<file path="src/rtl/fifo_pkg.sv">
// Shared helpers for the parametrised FIFO: pointer/count width functions
// and the reset values of the registered error pulses.
package fifo_pkg;

  // Width of a read/write pointer addressing DEPTH entries.
  function automatic int ptr_width(input int depth);
    return (depth > 1) ? $clog2(depth) : 1;
  endfunction

  // Width of an occupancy counter that must also represent DEPTH itself.
  function automatic int count_width(input int depth);
    return ptr_width(depth) + 1;
  endfunction

  localparam logic RST_OVERFLOW  = 1'b0;
  localparam logic RST_UNDERFLOW = 1'b0;

endpackage

</file>
<file path="src/rtl/fifo_mem.sv">
// Register file for the FIFO: one synchronous write port, one asynchronous
// read port. Contents are deliberately not reset.
module fifo_mem #(
  parameter int WIDTH = 8,
  parameter int DEPTH = 16,
  parameter int AW    = $clog2(DEPTH)
) (
  input  logic             clk,
  input  logic             we_i,
  input  logic [AW-1:0]    waddr_i,
  input  logic [WIDTH-1:0] wdata_i,
  input  logic [AW-1:0]    raddr_i,
  output logic [WIDTH-1:0] rdata_o
);

  logic [WIDTH-1:0] mem_q [DEPTH];

  // Store the incoming word at the write address when enabled.
  always_ff @(posedge clk) begin
    if (we_i) begin
      mem_q[waddr_i] <= wdata_i;
    end
  end

  assign rdata_o = mem_q[raddr_i];

endmodule

</file>
<file path="src/rtl/param_fifo.sv">
// Parametrised single-clock FIFO with occupancy count, almost-full/empty
// flags and overflow/underflow pulses. Define PARAM_FIFO_FWFT_EN for
// first-word-fall-through output; otherwise dout is a registered read.
module param_fifo
  import fifo_pkg::*;
#(
  parameter int WIDTH    = 8,
  parameter int DEPTH    = 16,
  parameter int AF_LEVEL = DEPTH - 2,
  parameter int AE_LEVEL = 2
) (
  input  logic                   clk,
  input  logic                   rst,
  input  logic [WIDTH-1:0]       din,
  input  logic                   wr_en,
  input  logic                   rd_en,
  output logic [WIDTH-1:0]       dout,
  output logic                   full,
  output logic                   empty,
  output logic                   almost_full,
  output logic                   almost_empty,
  output logic [$clog2(DEPTH):0] count,
  output logic                   overflow,
  output logic                   underflow
);

  localparam int AW = ptr_width(DEPTH);
  localparam int CW = count_width(DEPTH);

  logic [AW-1:0]    wr_ptr_q, wr_ptr_d;
  logic [AW-1:0]    rd_ptr_q, rd_ptr_d;
  logic [CW-1:0]    count_q, count_d;
  logic             overflow_q, underflow_q;
  logic             full_w, empty_w;
  logic             rd_ok, wr_ok;
  logic [WIDTH-1:0] rd_data;

  assign empty_w = (count_q == '0);
  assign full_w  = (count_q == CW'(DEPTH));

  // A read needs a stored word; a write into a full FIFO is fine if a read
  // frees the oldest slot on the same edge.
  assign rd_ok = rd_en && !empty_w;
  assign wr_ok = wr_en && (!full_w || rd_en);

  // Advance pointers and occupancy for the accepted operations only.
  always_comb begin
    wr_ptr_d = wr_ptr_q;
    rd_ptr_d = rd_ptr_q;
    count_d  = count_q;
    if (wr_ok) begin
      wr_ptr_d = wr_ptr_q + AW'(1);
    end
    if (rd_ok) begin
      rd_ptr_d = rd_ptr_q + AW'(1);
    end
    case ({wr_ok, rd_ok})
      2'b10:   count_d = count_q + CW'(1);
      2'b01:   count_d = count_q - CW'(1);
      default: count_d = count_q;
    endcase
  end

  // State register; reset discards all stored words and suppresses pulses.
  always_ff @(posedge clk) begin
    if (rst) begin
      wr_ptr_q    <= '0;
      rd_ptr_q    <= '0;
      count_q     <= '0;
      overflow_q  <= RST_OVERFLOW;
      underflow_q <= RST_UNDERFLOW;
    end else begin
      wr_ptr_q    <= wr_ptr_d;
      rd_ptr_q    <= rd_ptr_d;
      count_q     <= count_d;
      overflow_q  <= wr_en && !wr_ok;
      underflow_q <= rd_en && !rd_ok;
    end
  end

  fifo_mem #(
    .WIDTH (WIDTH),
    .DEPTH (DEPTH),
    .AW    (AW)
  ) u_mem (
    .clk     (clk),
    .we_i    (wr_ok && !rst),
    .waddr_i (wr_ptr_q),
    .wdata_i (din),
    .raddr_i (rd_ptr_q),
    .rdata_o (rd_data)
  );

`ifdef PARAM_FIFO_FWFT_EN
  // Head of the queue is always visible; blank when nothing is stored.
  assign dout = empty_w ? '0 : rd_data;
`else
  logic [WIDTH-1:0] dout_q;

  // Capture the head word on an accepted read; hold otherwise.
  always_ff @(posedge clk) begin
    if (rst) begin
      dout_q <= '0;
    end else if (rd_ok) begin
      dout_q <= rd_data;
    end
  end

  assign dout = dout_q;
`endif

  assign count        = count_q;
  assign full         = full_w;
  assign empty        = empty_w;
  assign almost_full  = (count_q >= CW'(AF_LEVEL));
  assign almost_empty = (count_q <= CW'(AE_LEVEL));
  assign overflow     = overflow_q;
  assign underflow    = underflow_q;

endmodule

</file>
<file path="config.mk">
export PLATFORM = ihp-sg13g2
export DESIGN_NAME = param_fifo
export DESIGN_NICKNAME = d
export VERILOG_FILES = /design/src/rtl/fifo_pkg.sv /design/src/rtl/fifo_mem.sv /design/src/rtl/param_fifo.sv
export SDC_FILE = /design/constraint.sdc
export NUM_CORES = 1
export LEC_CHECK = 0
export BUFFER_PORTS_ARGS = -buffer_cell sg13g2_buf_2
export CAP_MARGIN = 20
export CORE_ASPECT_RATIO = 0.8
export CORE_MARGIN = 35
export CORE_UTILIZATION = 40
export DETAILED_ROUTE_END_ITERATION = 10
export PLACE_DENSITY = 0.66
export SYNTH_ARGS = -nofsm -noshare
export SYNTH_HDL_FRONTEND = slang
export SYNTH_SLANG_ARGS = --single-unit
</file>
<file path="constraint.sdc">
create_clock -name clk -period 1.85 [get_ports clk]
set_clock_uncertainty 0.2 [all_clocks]
set_input_delay 0.0925 -clock clk [delete_from_list [all_inputs] [get_ports clk]]
set_output_delay 0.0925 -clock clk [all_outputs]
set_load 0.05 [all_outputs]
</file>
Word level (Yosys, flattened, before mapping)

Memories as Yosys holds them, arrays and structs flattened. A register that Yosys moved wholly into a read port is not among the register bits.
Index checks and enable logic that the tools add are counted.

Add/subtract/negate cells: 4
Magnitude comparators: 2
Mux-type cells: 3
Eq/ne operators: 3
Reductions and logical operators: 13

Operators with widths:

| operator              | count |
|---|---|
| $pmux W5 S2           | 1 |
| $add A4 B1 Y4 const B | 2 |
| $add A5 B1 Y5 const B | 1 |
| $eq A5 B5 Y1 const B  | 1 |
| $ge A5 B4 Y1 const B  | 1 |
| $le A5 B2 Y1 const B  | 1 |
| $logic_and A1 B1 Y1   | 5 |
| $logic_not A1 Y1      | 5 |
| $logic_not A5 Y1      | 1 |
| $sub A5 B1 Y5 const B | 1 |
| $eq A2 B1 Y1 const B  | 1 |
| $eq A2 B2 Y1 const B  | 1 |
| $mux W1               | 2 |
| $reduce_bool A2 Y1    | 1 |
| $logic_or A1 B1 Y1    | 1 |

Input bits: 12
Memory bits (writable): 128
Register bits after elaboration: 15
Output and inout port bits: 19
Memories: 1
Logic and storage cells: 31

Memories:

| name        | words | bits a word | rd ports | clocked after Yosys merged registers in | write ports | line           | RTL |
|---|---|---|---|---|---|---|---|
| u_mem.mem_q | 16    | 8           | 1        | 1                                       | 1           | fifo_mem.sv:16 | `logic [WIDTH-1:0] mem_q [DEPTH];` |

Depth between registers and ports, before layout

Gate-level depths: netlist of the first run.

Depth in word-level cells: 7
Mapped depth: 8
Depth with buffers taken out: 4

Cells and area by module

From an unflattened synthesis of the first run, not the netlist that was laid out.

Cells, all modules: 525
Area, all modules: 13173.8 sq um

Modules (own cells, without submodules):

| module     | times used | area each (sq um) | cells each |
|---|---|---|---|
| fifo_mem   | 1          | 10922.1           | 386 |
| param_fifo | 1          | 2251.7            | 139 |

Worst setup path after synthesis of the first run

No wires, ideal clock.

Path kind: register to register
Start point: register count_q[1], in the netlist count[1]
End point: register dout_q[2], in the netlist dout[2] (read register of u_mem.mem_q)
Setup slack: 0.336 ns
Clock period less this slack: 1.514 ns
Path buffers: 4
Stages on the path, launching flop included: 9
Arrival: 1.188 ns
Cells stage by stage: dfrbpq_1 > buf_16 > or4_1 > buf_2 > o21ai_1 > buf_2 > buf_2 > nand2_1 > a21oi_1

Cells in the longest elaborated chain, start to end: 3

RTL lines:

| item                     | line             | RTL |
|---|---|---|
| start: declaration       | param_fifo.sv:32 | `logic [CW-1:0] count_q, count_d;` |
| start signal: assignment | param_fifo.sv:75 | `count_q <= count_d;` |
| $logic_not A5 Y1         | param_fifo.sv:38 | `assign empty_w = (count_q == '0);` |
| $logic_not A1 Y1         | param_fifo.sv:43 | `assign rd_ok = rd_en && !empty_w;` |
| $logic_and A1 B1 Y1      | param_fifo.sv:43 |  |
| end: declaration         | param_fifo.sv:98 | `logic [WIDTH-1:0] dout_q;` |

Every way passes these cells.
A chain may end at the register's enable or synchronous reset.

Final worst setup path of the first run

Start point: register count_q[0], in the netlist count[0]
End point: memory u_mem.mem_q[14][7]

Cells in the longest elaborated chain, start to end: 7

RTL lines:

| item                          | line             | RTL |
|---|---|---|
| $eq A5 B5 Y1                  | param_fifo.sv:39 | `assign full_w = (count_q == CW'(DEPTH));` |
| $logic_not A1 Y1              | param_fifo.sv:44 | `assign wr_ok = wr_en && (!full_w \|\| rd_en);` |
| $logic_or A1 B1 Y1            | param_fifo.sv:44 |  |
| $logic_and A1 B1 Y1           | param_fifo.sv:44 |  |
| $logic_and A1 B1 Y1           | param_fifo.sv:87 | `.we_i (wr_ok && !rst),` |
| $mux W1                       | fifo_mem.sv:20   | `if (we_i) begin` |
| $mux W1 (implied by the code) | fifo_mem.sv:21   | `mem_q[waddr_i] <= wdata_i;` |
| end: declaration              | fifo_mem.sv:16   |  |

Every way passes these cells.

==> results of run 1 <==
## cell type report
type / instances / area, sq um
fillers: 1715 / 16060
flip-flops and latches: 151 / 7397
multi-input cells: 308 / 5044
clock buffers: 49 / 1504
tie cells: 151 / 1096
repair buffers: 94 / 892.7
clock inverters: 9 / 48.99
inverters: 8 / 43.55
## kinds of logic (layout without fill, tap and decap cells)
logic type,count (synthesis),after routing
other,1,151
AOI/OAI and AO/OA,55,55
buffers and inverters,66,160
muxes,167,167
DFF,151,151
and+or+nand+nor,83,83
xor gates and xnor gates,3,3
## tightest hold or removal path, delay by kind of cell
kind	cells	cell delay, ns
buffers and inverters	2	0.42
muxes	1	0.09
## placed cells by master, fill, tap and decap left out, types with 4 or more instances in the layout
master         count
and2_1             5
nand2_1           18
tiehi            151
buf_1             41
a21o_1            10
buf_8             34
buf_2             38
a21oi_1           17
dfrbpq_1         151
buf_16            16
mux2_1           135
dlygate4sd3_1     13
nor2_1            14
a22oi_1           17
nor3_1             4
nand3_1            6
inv_1             17
nor2b_1           15
o21ai_1           10
mux4_1            32
## where the power goes
part | internal (mW) | switching [mW]
Clock | 2.58 | 1.15
Sequential | 4.80 | 0.112
Combinational | 0.393 | 0.410
## layer usage
layer,vias to the layer above,track usage (%),routed length [um],part of all wire (%)
Metal5,-,0,0,0
Metal4,0,0.03994,151,0.64
Metal3,42,8.807,11210,48
Metal2,2086,11.21,12100,52
Metal1,2393,-,-,-
## worst paths after layout
| kind | slack [ns] | end | depth (start not counted) |
|---|---|---|---|
| max | 0.11 | u_mem.mem_q[14][7] | 4 |
| min | 0.09 | u_mem.mem_q[7][4] | 3 |
| max reg2reg | 0.11 | u_mem.mem_q[14][7] | 4 |
| min reg2reg | 0.10 | dout[5] | 2 |
## flip-flops by register name, indices dropped and copies added, names as in the netlist
signal       cells
dout             8
underflow        1
u_mem.mem_q    128
wr_ptr_q         4
rd_ptr_q         4
count            5
overflow         1
## what timing repair did
action	4_1_cts	5_1_grt
resized for setup	0	1
hold buffers	13	0
endpoints found under the hold margin	113	0
setup endpoints to repair	0	8
==> reports/results.ini, run 1 <==
[run_status]
outcome=finished, violations left
violations=fanout limit

[worst_hold_path]
timing.hold.worst.class=input port to flip-flop
min_from=din[4]

[job]
max-cap-violations=0

[route]
vias=4521
route.detailed.vias_per_inst=5.871
ant_nets=0
drc=0
drt-initial-drc-count=207
routed_wl_um=23460
drtPass1Iterations=4
drt-wirelength-per-cell_um=30.46

[floorplan]
nWellTaps=0
rows=42
initial_utilization_pct=40.86
ios=31
die_h_um=231.9
core_sq_mm=0.03208
chipWidth_um=272.4
die_area_sq_mm=0.06318

[timing]
fin_crit_ns=1.740
hold_viol_final=0
setup_viol=0
fin_ws_ns=0.1101
drv_fanout=1
post-route-period-util_pct=94.05
timing_max_transition_violations_final=0
grt_setup_unrepaired=false
worst_pin_slew_ns=0.5566
worst_hold_slack_ns=0.09290
max_freq_ghz=0.5748
relSlewSlack_pct=77.80
fin_tns_setup_ns=0

[placed_design]
dp_slack_ns=0.1223
hpwl_um=16790
place_congestion=0.4928
place_area_sq_mm=0.01426
numPlacedInstances=699
io_buffers=30

[synthesis]
ys_seq_area_share_pct=56.43
synth.area.top_cells=dfrbpq_1 (56%), mux2_1 (19%), mux4_1 (9.3%), buf_1 (1.7%), buf_4 (1.7%)
synth_compound_area_share_pct=4.355
synth_xor_area_share_pct=0.3322
synth.avg_cell_area_sq_um=24.92
synth_top_area_cell=dfrbpq_1
synth_common_cells=dfrbpq_1 (151), mux2_1 (135), mux4_1 (32)
ys_ff_latch=151
yosysMostFrequentCell=dfrbpq_1
yosysWarnings=1
syn_inst=526
synth-main-ff-cell=dfrbpq_1
synth.distinct_cells=36
synthMuxAreaShare_pct=27.99
synth-simple-area-share_pct=5.786
yosysTopAreaCellShare_pct=56.43
synth_comb_area_leader=multiplexers
synth_area_sq_mm=0.01311

[worst_setup_path]
worstSetupEndpointType=flip-flop
critPathBufInv=0
crit_type=flip-flop to flip-flop
startpoint=count[0]
slowest_delay_ns=0.35
path_cells=nor4_2, a21oi_1, nand2_1, mux2_1
critPathTopFamily=simple AND/OR/NAND/NOR gates
worstPathMaxFanout=8
r2r_start=count[0]
cp-start-kind=flip-flop
cpMaxStageDelayCell=nor4_2
cp.required_ns=1.90
critPathArrivalTime_ns=1.79

[power]
p_per_area_mw_per_mm2=589.2
ir_drop_mv=17.07
p_leak_nw=1116
total_power_mw=9.442

[grt]
antenna_found_initial=0
grt_pass1_wl_um=35880
grt_overflow_total=0
grt_pass1_vias=4969
track_usage_pct=4.966
grt_start_max_net_pins=17

[finish]
antennaDiodeCount=0
finish.net_count=775
final_util_pct=49.95
syn_to_final_growth_pct=22.26
drive_above_1_share_pct=12.21
fin_area_sq_mm=0.01603
finalNonFillerCells=770

[clock_tree]
insertion_delay_ns=0.37
cts_tree=built
clk_pin_slew_ns=0.03
htreeDepth=5
cts.sinks=151
post_cts.repair.setup_buffers=0
clockBufferDepth=3
cts_root_buffer=buf_8
cts_made_buffers=49

Power figures use the tool's default switching activity.
==> inputs of run 2 (changes only) <==
--- a/config.mk
+++ b/config.mk
@@ -11,6 +11,7 @@
 export CORE_MARGIN = 35
 export CORE_UTILIZATION = 40
 export DETAILED_ROUTE_END_ITERATION = 10
+export HOLD_SLACK_MARGIN = 0.1
 export PLACE_DENSITY = 0.66
 export SYNTH_ARGS = -nofsm -noshare
 export SYNTH_HDL_FRONTEND = slang
==> run 2 against run 1 <==
  * The run still ends with fanout limit unresolved
  * Maximum frequency about the same
  * Clock power is essentially flat
  * Power about the same
  * Via count increased by 0.69%
  * Global-route usage hardly changed
  * Sequential share of layout area down 0.19 points
  * Routed wire length increased by 0.13%
  * Critical path type unchanged
==> reports/results.ini, run 2 (synthesis gave the netlist of run 1 again) <==
[clock_tree]
clockBufferDepth=3  ; unchanged
cts_root_buffer=buf_8  ; unchanged
clk_pin_slew_ns=0.03  ; about the same
cts_tree=built  ; unchanged
cts_made_buffers=49  ; unchanged
htreeDepth=5  ; unchanged
post_cts.repair.setup_buffers=0  ; unchanged
cts.sinks=151  ; unchanged
insertion_delay_ns=0.37  ; about the same

[finish]
largest_reg_flops=128  ; unchanged
finalNonFillerCells=774  ; was 770
regMostFlops=u_mem.mem_q  ; unchanged
syn_to_final_growth_pct=22.75  ; was 22.26%
finish.net_count=779  ; was 775
drive_above_1_share_pct=12.14  ; was 12.21%
most-common-layout-cells=dfrbpq_1 (151), tiehi (151), mux2_1 (135), buf_1 (41), buf_2 (38)  ; unchanged
fin_area_sq_mm=0.01609  ; was 0.01603 sq mm
antennaDiodeCount=0  ; unchanged

[run_status]
violations=fanout limit  ; unchanged
outcome=finished, violations left  ; unchanged

[route]
wl_metal4_um=169  ; was 151 um
ant_nets=0  ; unchanged
drt-wirelength-per-cell_um=30.34  ; was 30.46 um
route.detailed.vias_per_inst=5.881  ; was 5.871
wl_metal2_um=12110  ; was 12100 um
drt-initial-drc-count=202  ; was 207
topRoutingLayerUsed=Metal5  ; was Metal4
vias=4552  ; was 4521
wl_metal3_um=11200  ; was 11210 um
routed_wl_um=23490  ; was 23460 um
drtPass1Iterations=4  ; unchanged
drc=0  ; unchanged

[placed_design]
numPlacedInstances=699  ; unchanged
hpwl_um=16790  ; unchanged
place_area_sq_mm=0.01426  ; unchanged
place_congestion=0.4928  ; unchanged
io_buffers=30  ; unchanged
dp_slack_ns=0.1223  ; unchanged

[power]
p_leak_nw=1113  ; was 1116 nW
ir_drop_mv=17.08  ; was 17.07 mV
p_per_area_mw_per_mm2=587.0  ; was 589.2 mW/mm^2

[grt]
grt_pass1_wl_um=36020  ; was 35880 um
antenna_found_initial=0  ; unchanged
track_usage_pct=4.982  ; was 4.966%
grt_pass1_vias=4994  ; was 4969
grt_start_max_net_pins=17  ; unchanged
grt_overflow_total=0  ; unchanged

[worst_setup_path]
cp-start-kind=flip-flop  ; unchanged
slowest_delay_ns=0.35  ; about the same
crit_type=flip-flop to flip-flop  ; unchanged
critPathArrivalTime_ns=1.79  ; about the same
critPathBufInv=0  ; unchanged
path_cells=nor4_2, a21oi_1, nand2_1, mux2_1  ; unchanged
cpMaxStageDelayCell=nor4_2  ; unchanged
critPathTopFamily=simple AND/OR/NAND/NOR gates  ; unchanged
worstPathMaxFanout=8  ; unchanged
cp.required_ns=1.90  ; about the same
worstSetupEndpointType=flip-flop  ; unchanged

[timing]
hold_viol_final=0  ; unchanged
timing_max_transition_violations_final=0  ; unchanged
grt_setup_unrepaired=false  ; unchanged
post-route-period-util_pct=94.05  ; about the same
setup_viol=0  ; unchanged
fin_ws_ns=0.1100  ; was 0.1101 ns
fin_tns_setup_ns=0  ; unchanged
relSlewSlack_pct=77.78  ; was 77.80%
fin_crit_ns=1.740  ; about the same
drv_fanout=1  ; unchanged
max_freq_ghz=0.5747  ; was 0.5748 GHz
worst_pin_slew_ns=0.5572  ; was 0.5566 ns

[floorplan]
ios=31  ; unchanged
rows=42  ; unchanged
chipWidth_um=272.4  ; unchanged
core_sq_mm=0.03208  ; unchanged
nWellTaps=0  ; unchanged
die_h_um=231.9  ; unchanged
die_area_sq_mm=0.06318  ; unchanged
initial_utilization_pct=40.86  ; unchanged

[job]
max-cap-violations=0  ; unchanged

[worst_hold_path]
timing.hold.worst.class=flip-flop to flip-flop  ; was input port to flip-flop

## run 2: changes by cell type in the layout (fill, tap and decap cells not counted)
cell	previous run	this run
dlygate4sd3_1	13	17
## run 2: final cells by class
cell class	count	area, sq um
sequential	151	7397
tie	151	1096
inverter	8	43.55
timing repair buffer	98	958.0
fill	1714	15990
clock buffer	49	1504
clock inverter	9	48.99
multi-input combinational	308	5044
## run 2: timing repair
action,CTS,global route
endpoints found under the hold margin,144,0
hold buffers,17,0
resized for setup,0,1
endpoints found under the setup margin,0,8
## run 2: final timing paths
path,start,endpoint,slack (ns),depth (start not counted)
setup / recovery,count[0],u_mem.mem_q[14][1],0.11,4
hold / removal,dout[5],dout[5],0.1,2
setup reg to reg,count[0],u_mem.mem_q[14][1],0.11,4
hold reg to reg,dout[5],dout[5],0.1,2
## run 2: metal layers
metal	up-vias	global-route usage (%)
Metal5	-	0
Metal2	2090	11.25
Metal1	2401	-
Metal3	57	8.834
Metal4	4	0.03994
## run 2: worst min-delay path: stages (launching register included)
cell	delay (ns)
dfrbpq_1	0.17
nand2_1	0.04
a21oi_1	0.05
## run 2: power breakdown
group          internal, mW  switching [mW]  total (mW)
combinational         0.398           0.410       0.808
clock                  2.58            1.15        3.72
sequential             4.80           0.112        4.92
total                  7.78            1.67        9.45
## run 2: metrics by stage
step / hold WS (ns) / power (mW) / util (%)
3_3_place_gp: 0.05272 / 5.713 / 44.45
5_1_grt: 0.1024 / 9.710 / 50.16
6_report: 0.09602 / 9.446 / 50.16
3_5_place_dp: 0.05757 / 5.731 / 44.45
4_1_cts: 0.1002 / 9.469 / 50.15
2_1_floorplan: 0.09850 / 5.532 / -
==> inputs of run 3 (changes only) <==
--- a/config.mk
+++ b/config.mk
@@ -7,12 +7,14 @@
 export LEC_CHECK = 0
 export BUFFER_PORTS_ARGS = -buffer_cell sg13g2_buf_2
 export CAP_MARGIN = 20
+export CELL_PAD_IN_SITES_DETAIL_PLACEMENT = 2
+export CELL_PAD_IN_SITES_GLOBAL_PLACEMENT = 2
 export CORE_ASPECT_RATIO = 0.8
 export CORE_MARGIN = 35
-export CORE_UTILIZATION = 40
+export CORE_UTILIZATION = 45
 export DETAILED_ROUTE_END_ITERATION = 10
 export HOLD_SLACK_MARGIN = 0.1
-export PLACE_DENSITY = 0.66
+export PLACE_DENSITY = 0.88
 export SYNTH_ARGS = -nofsm -noshare
 export SYNTH_HDL_FRONTEND = slang
 export SYNTH_SLANG_ARGS = --single-unit
==> constraint.sdc (replaced) <==
create_clock -name clk -period 1.75 [get_ports clk]
set_clock_uncertainty 0.2 [all_clocks]
set_input_delay 0.0875 -clock clk [delete_from_list [all_inputs] [get_ports clk]]
set_output_delay 0.0875 -clock clk [all_outputs]
set_load 0.05 [all_outputs]
==> run 3 against run 2 <==
  * The flow still finishes with violations (fanout limit)
  * Hold slack gained 0.0082 ns
  * Maximum frequency is 5.5% higher
  * Non-clock buffer count is 2 higher
  * Flip-flop and latch count unchanged
  * Register-to-register slack about the same
  * First-iteration DRC count shrank 7.9%
  * Core utilization increased by 7.2 points
  * Sequential power is 5.7% higher
  * Critical path type unchanged
  * Critical endpoint is now u_mem.mem_q[12][1]
  * Highest routed layer unchanged
==> reports/results.ini, run 3 (synthesis gave the netlist of run 1 again) <==
[route]
drc=0  ; unchanged
drt-initial-drc-count=186  ; was 202
vias=4697  ; was 4552
drt-wirelength-per-cell_um=35.06  ; was 30.34 um
routed_wl_um=27200  ; was 23490 um
ant_nets=0  ; unchanged
drtPass1Iterations=4  ; unchanged
route.detailed.vias_per_inst=6.053  ; was 5.881

[worst_setup_path]
critPathArrivalTime_ns=1.70  ; was 1.79 ns
cp-start-kind=flip-flop  ; unchanged
worstPathMaxFanout=8  ; unchanged
cp.required_ns=1.80  ; was 1.90 ns
worstSetupEndpointType=flip-flop  ; unchanged
crit_type=flip-flop to flip-flop  ; unchanged

[timing]
hold_viol_final=0  ; unchanged
relSlewSlack_pct=82.09  ; was 77.78%
setup_viol=0  ; unchanged
fin_crit_ns=1.650  ; was 1.740 ns
post-route-period-util_pct=94.27  ; was 94.05%
worst_pin_slew_ns=0.4490  ; was 0.5572 ns
fin_tns_setup_ns=0  ; unchanged
max_freq_ghz=0.6062  ; was 0.5747 GHz
timing_max_transition_violations_final=0  ; unchanged
drv_fanout=1  ; unchanged
grt_setup_unrepaired=false  ; unchanged

[floorplan]
nWellTaps=0  ; unchanged
die_area_sq_mm=0.05808  ; was 0.06318 sq mm
chipWidth_um=260.8  ; was 272.4 um
initial_utilization_pct=46.66  ; was 40.86%
rows=39  ; was 42
core_sq_mm=0.02809  ; was 0.03208 sq mm
ios=31  ; unchanged
die_h_um=222.7  ; was 231.9 um

[grt]
track_usage_pct=6.218  ; was 4.982%
grt_start_max_net_pins=17  ; unchanged
grt_overflow_total=0  ; unchanged
grt_pass1_wl_um=40950  ; was 36020 um
grt_pass1_vias=5386  ; was 4994
antenna_found_initial=0  ; unchanged

[run_status]
outcome=finished, violations left  ; unchanged
violations=fanout limit  ; unchanged

[power]
p_per_area_mw_per_mm2=623.2  ; was 587.0 mW/mm^2
p_leak_nw=849.6  ; was 1113 nW
ir_drop_mv=13.61  ; was 17.08 mV

[finish]
antennaDiodeCount=0  ; unchanged
largest_reg_flops=128  ; unchanged
finish.net_count=781  ; was 779
syn_to_final_growth_pct=22.93  ; was 22.75%
drive_above_1_share_pct=12.63  ; was 12.14%
regMostFlops=u_mem.mem_q  ; unchanged
finalNonFillerCells=776  ; was 774
most-common-layout-cells=dfrbpq_1 (151), tiehi (151), mux2_1 (135), buf_2 (42), buf_1 (39)  ; was dfrbpq_1 (151), tiehi (151), mux2_1 (135), buf_1 (41), buf_2 (38)

[placed_design]
numPlacedInstances=698  ; was 699
hpwl_um=18630  ; was 16790 um
place_congestion=0.4892  ; was 0.4928
io_buffers=30  ; unchanged

[clock_tree]
cts_tree=built  ; unchanged
clockBufferDepth=3  ; unchanged
cts_root_buffer=buf_8  ; unchanged
htreeDepth=5  ; unchanged
cts.sinks=151  ; unchanged
cts_made_buffers=49  ; unchanged
insertion_delay_ns=0.37  ; about the same
clk_pin_slew_ns=0.03  ; about the same

[job]
max-cap-violations=0  ; unchanged

[worst_hold_path]
timing.hold.worst.class=flip-flop to flip-flop  ; unchanged

## run 3: cell count changes in the layout (fill, tap and decap cells not counted)
cell     previous run  this run
and4_1              0         1
and4_2              1         0
buf_1              41        39
buf_2              38        42
nand2_1            18        17
nand2_2             1         2
## run 3: final cells by class
type                            count  area [sq um]
Clock buffer                       49          1504
Fill cell                        1517         11980
Sequential cell                   151          7397
Clock inverter                      9         48.99
Inverter                            8         43.55
Timing Repair Buffer              100         979.8
Tie cell                          151          1096
Multi-Input combinational cell    308          5046
## run 3: worst paths after layout
| check | startpoint | to | slack, ns | cells after the start |
|---|---|---|---|---|
| max reg2reg | count[2] | u_mem.mem_q[12][1] | 0.10 | 4 |
| max | count[2] | u_mem.mem_q[12][1] | 0.10 | 4 |
| min | dout[2] | dout[2] | 0.10 | 2 |
| min reg2reg | dout[2] | dout[2] | 0.10 | 2 |
## run 3: repair_timing
item                                   CTS  global route
setup buffers                            0             3
gates resized for setup                  0             1
hold buffers                            17             0
endpoints found under the hold margin  142             0
setup endpoints to repair                0            10
## run 3: layer usage
metal | up-vias | wire, um | track usage, %
Metal5 | - | 3 | 0
Metal3 | 30 | 11710 | 9.945
Metal4 | 2 | 135 | 0
Metal1 | 2403 | - | -
Metal2 | 2262 | 15360 | 15.53
## run 3: stage by stage
step	hold slack [ns]	setup WS, ns	area [sq um]	power (mW)	util, %
finish	0.1042	0.1003	16120	10.04	57.37
global route	0.1230	0.008867	16120	10.34	57.37
CTS	0.1001	0.03074	16080	10.07	57.25
detailed placement	0.05642	0.06673	14250	6.094	50.73
global placement	0.04060	0.1145	14250	6.050	50.73
floorplan	0.09850	0.2358	14200	5.848	-
## run 3: power breakdown
group	internal (mW)	switching, mW	total (mW)
logic	0.432	0.463	0.894
clock network	2.72	1.22	3.95
registers	5.08	0.126	5.20
total	8.23	1.81	10.0
## run 3: critical path, cell delays in order, from the launching register on
cell      delay [ns]
dfrbpq_1        0.25
nor4_2          0.25
a21oi_1         0.25
nand2_1         0.34
mux2_1          0.24
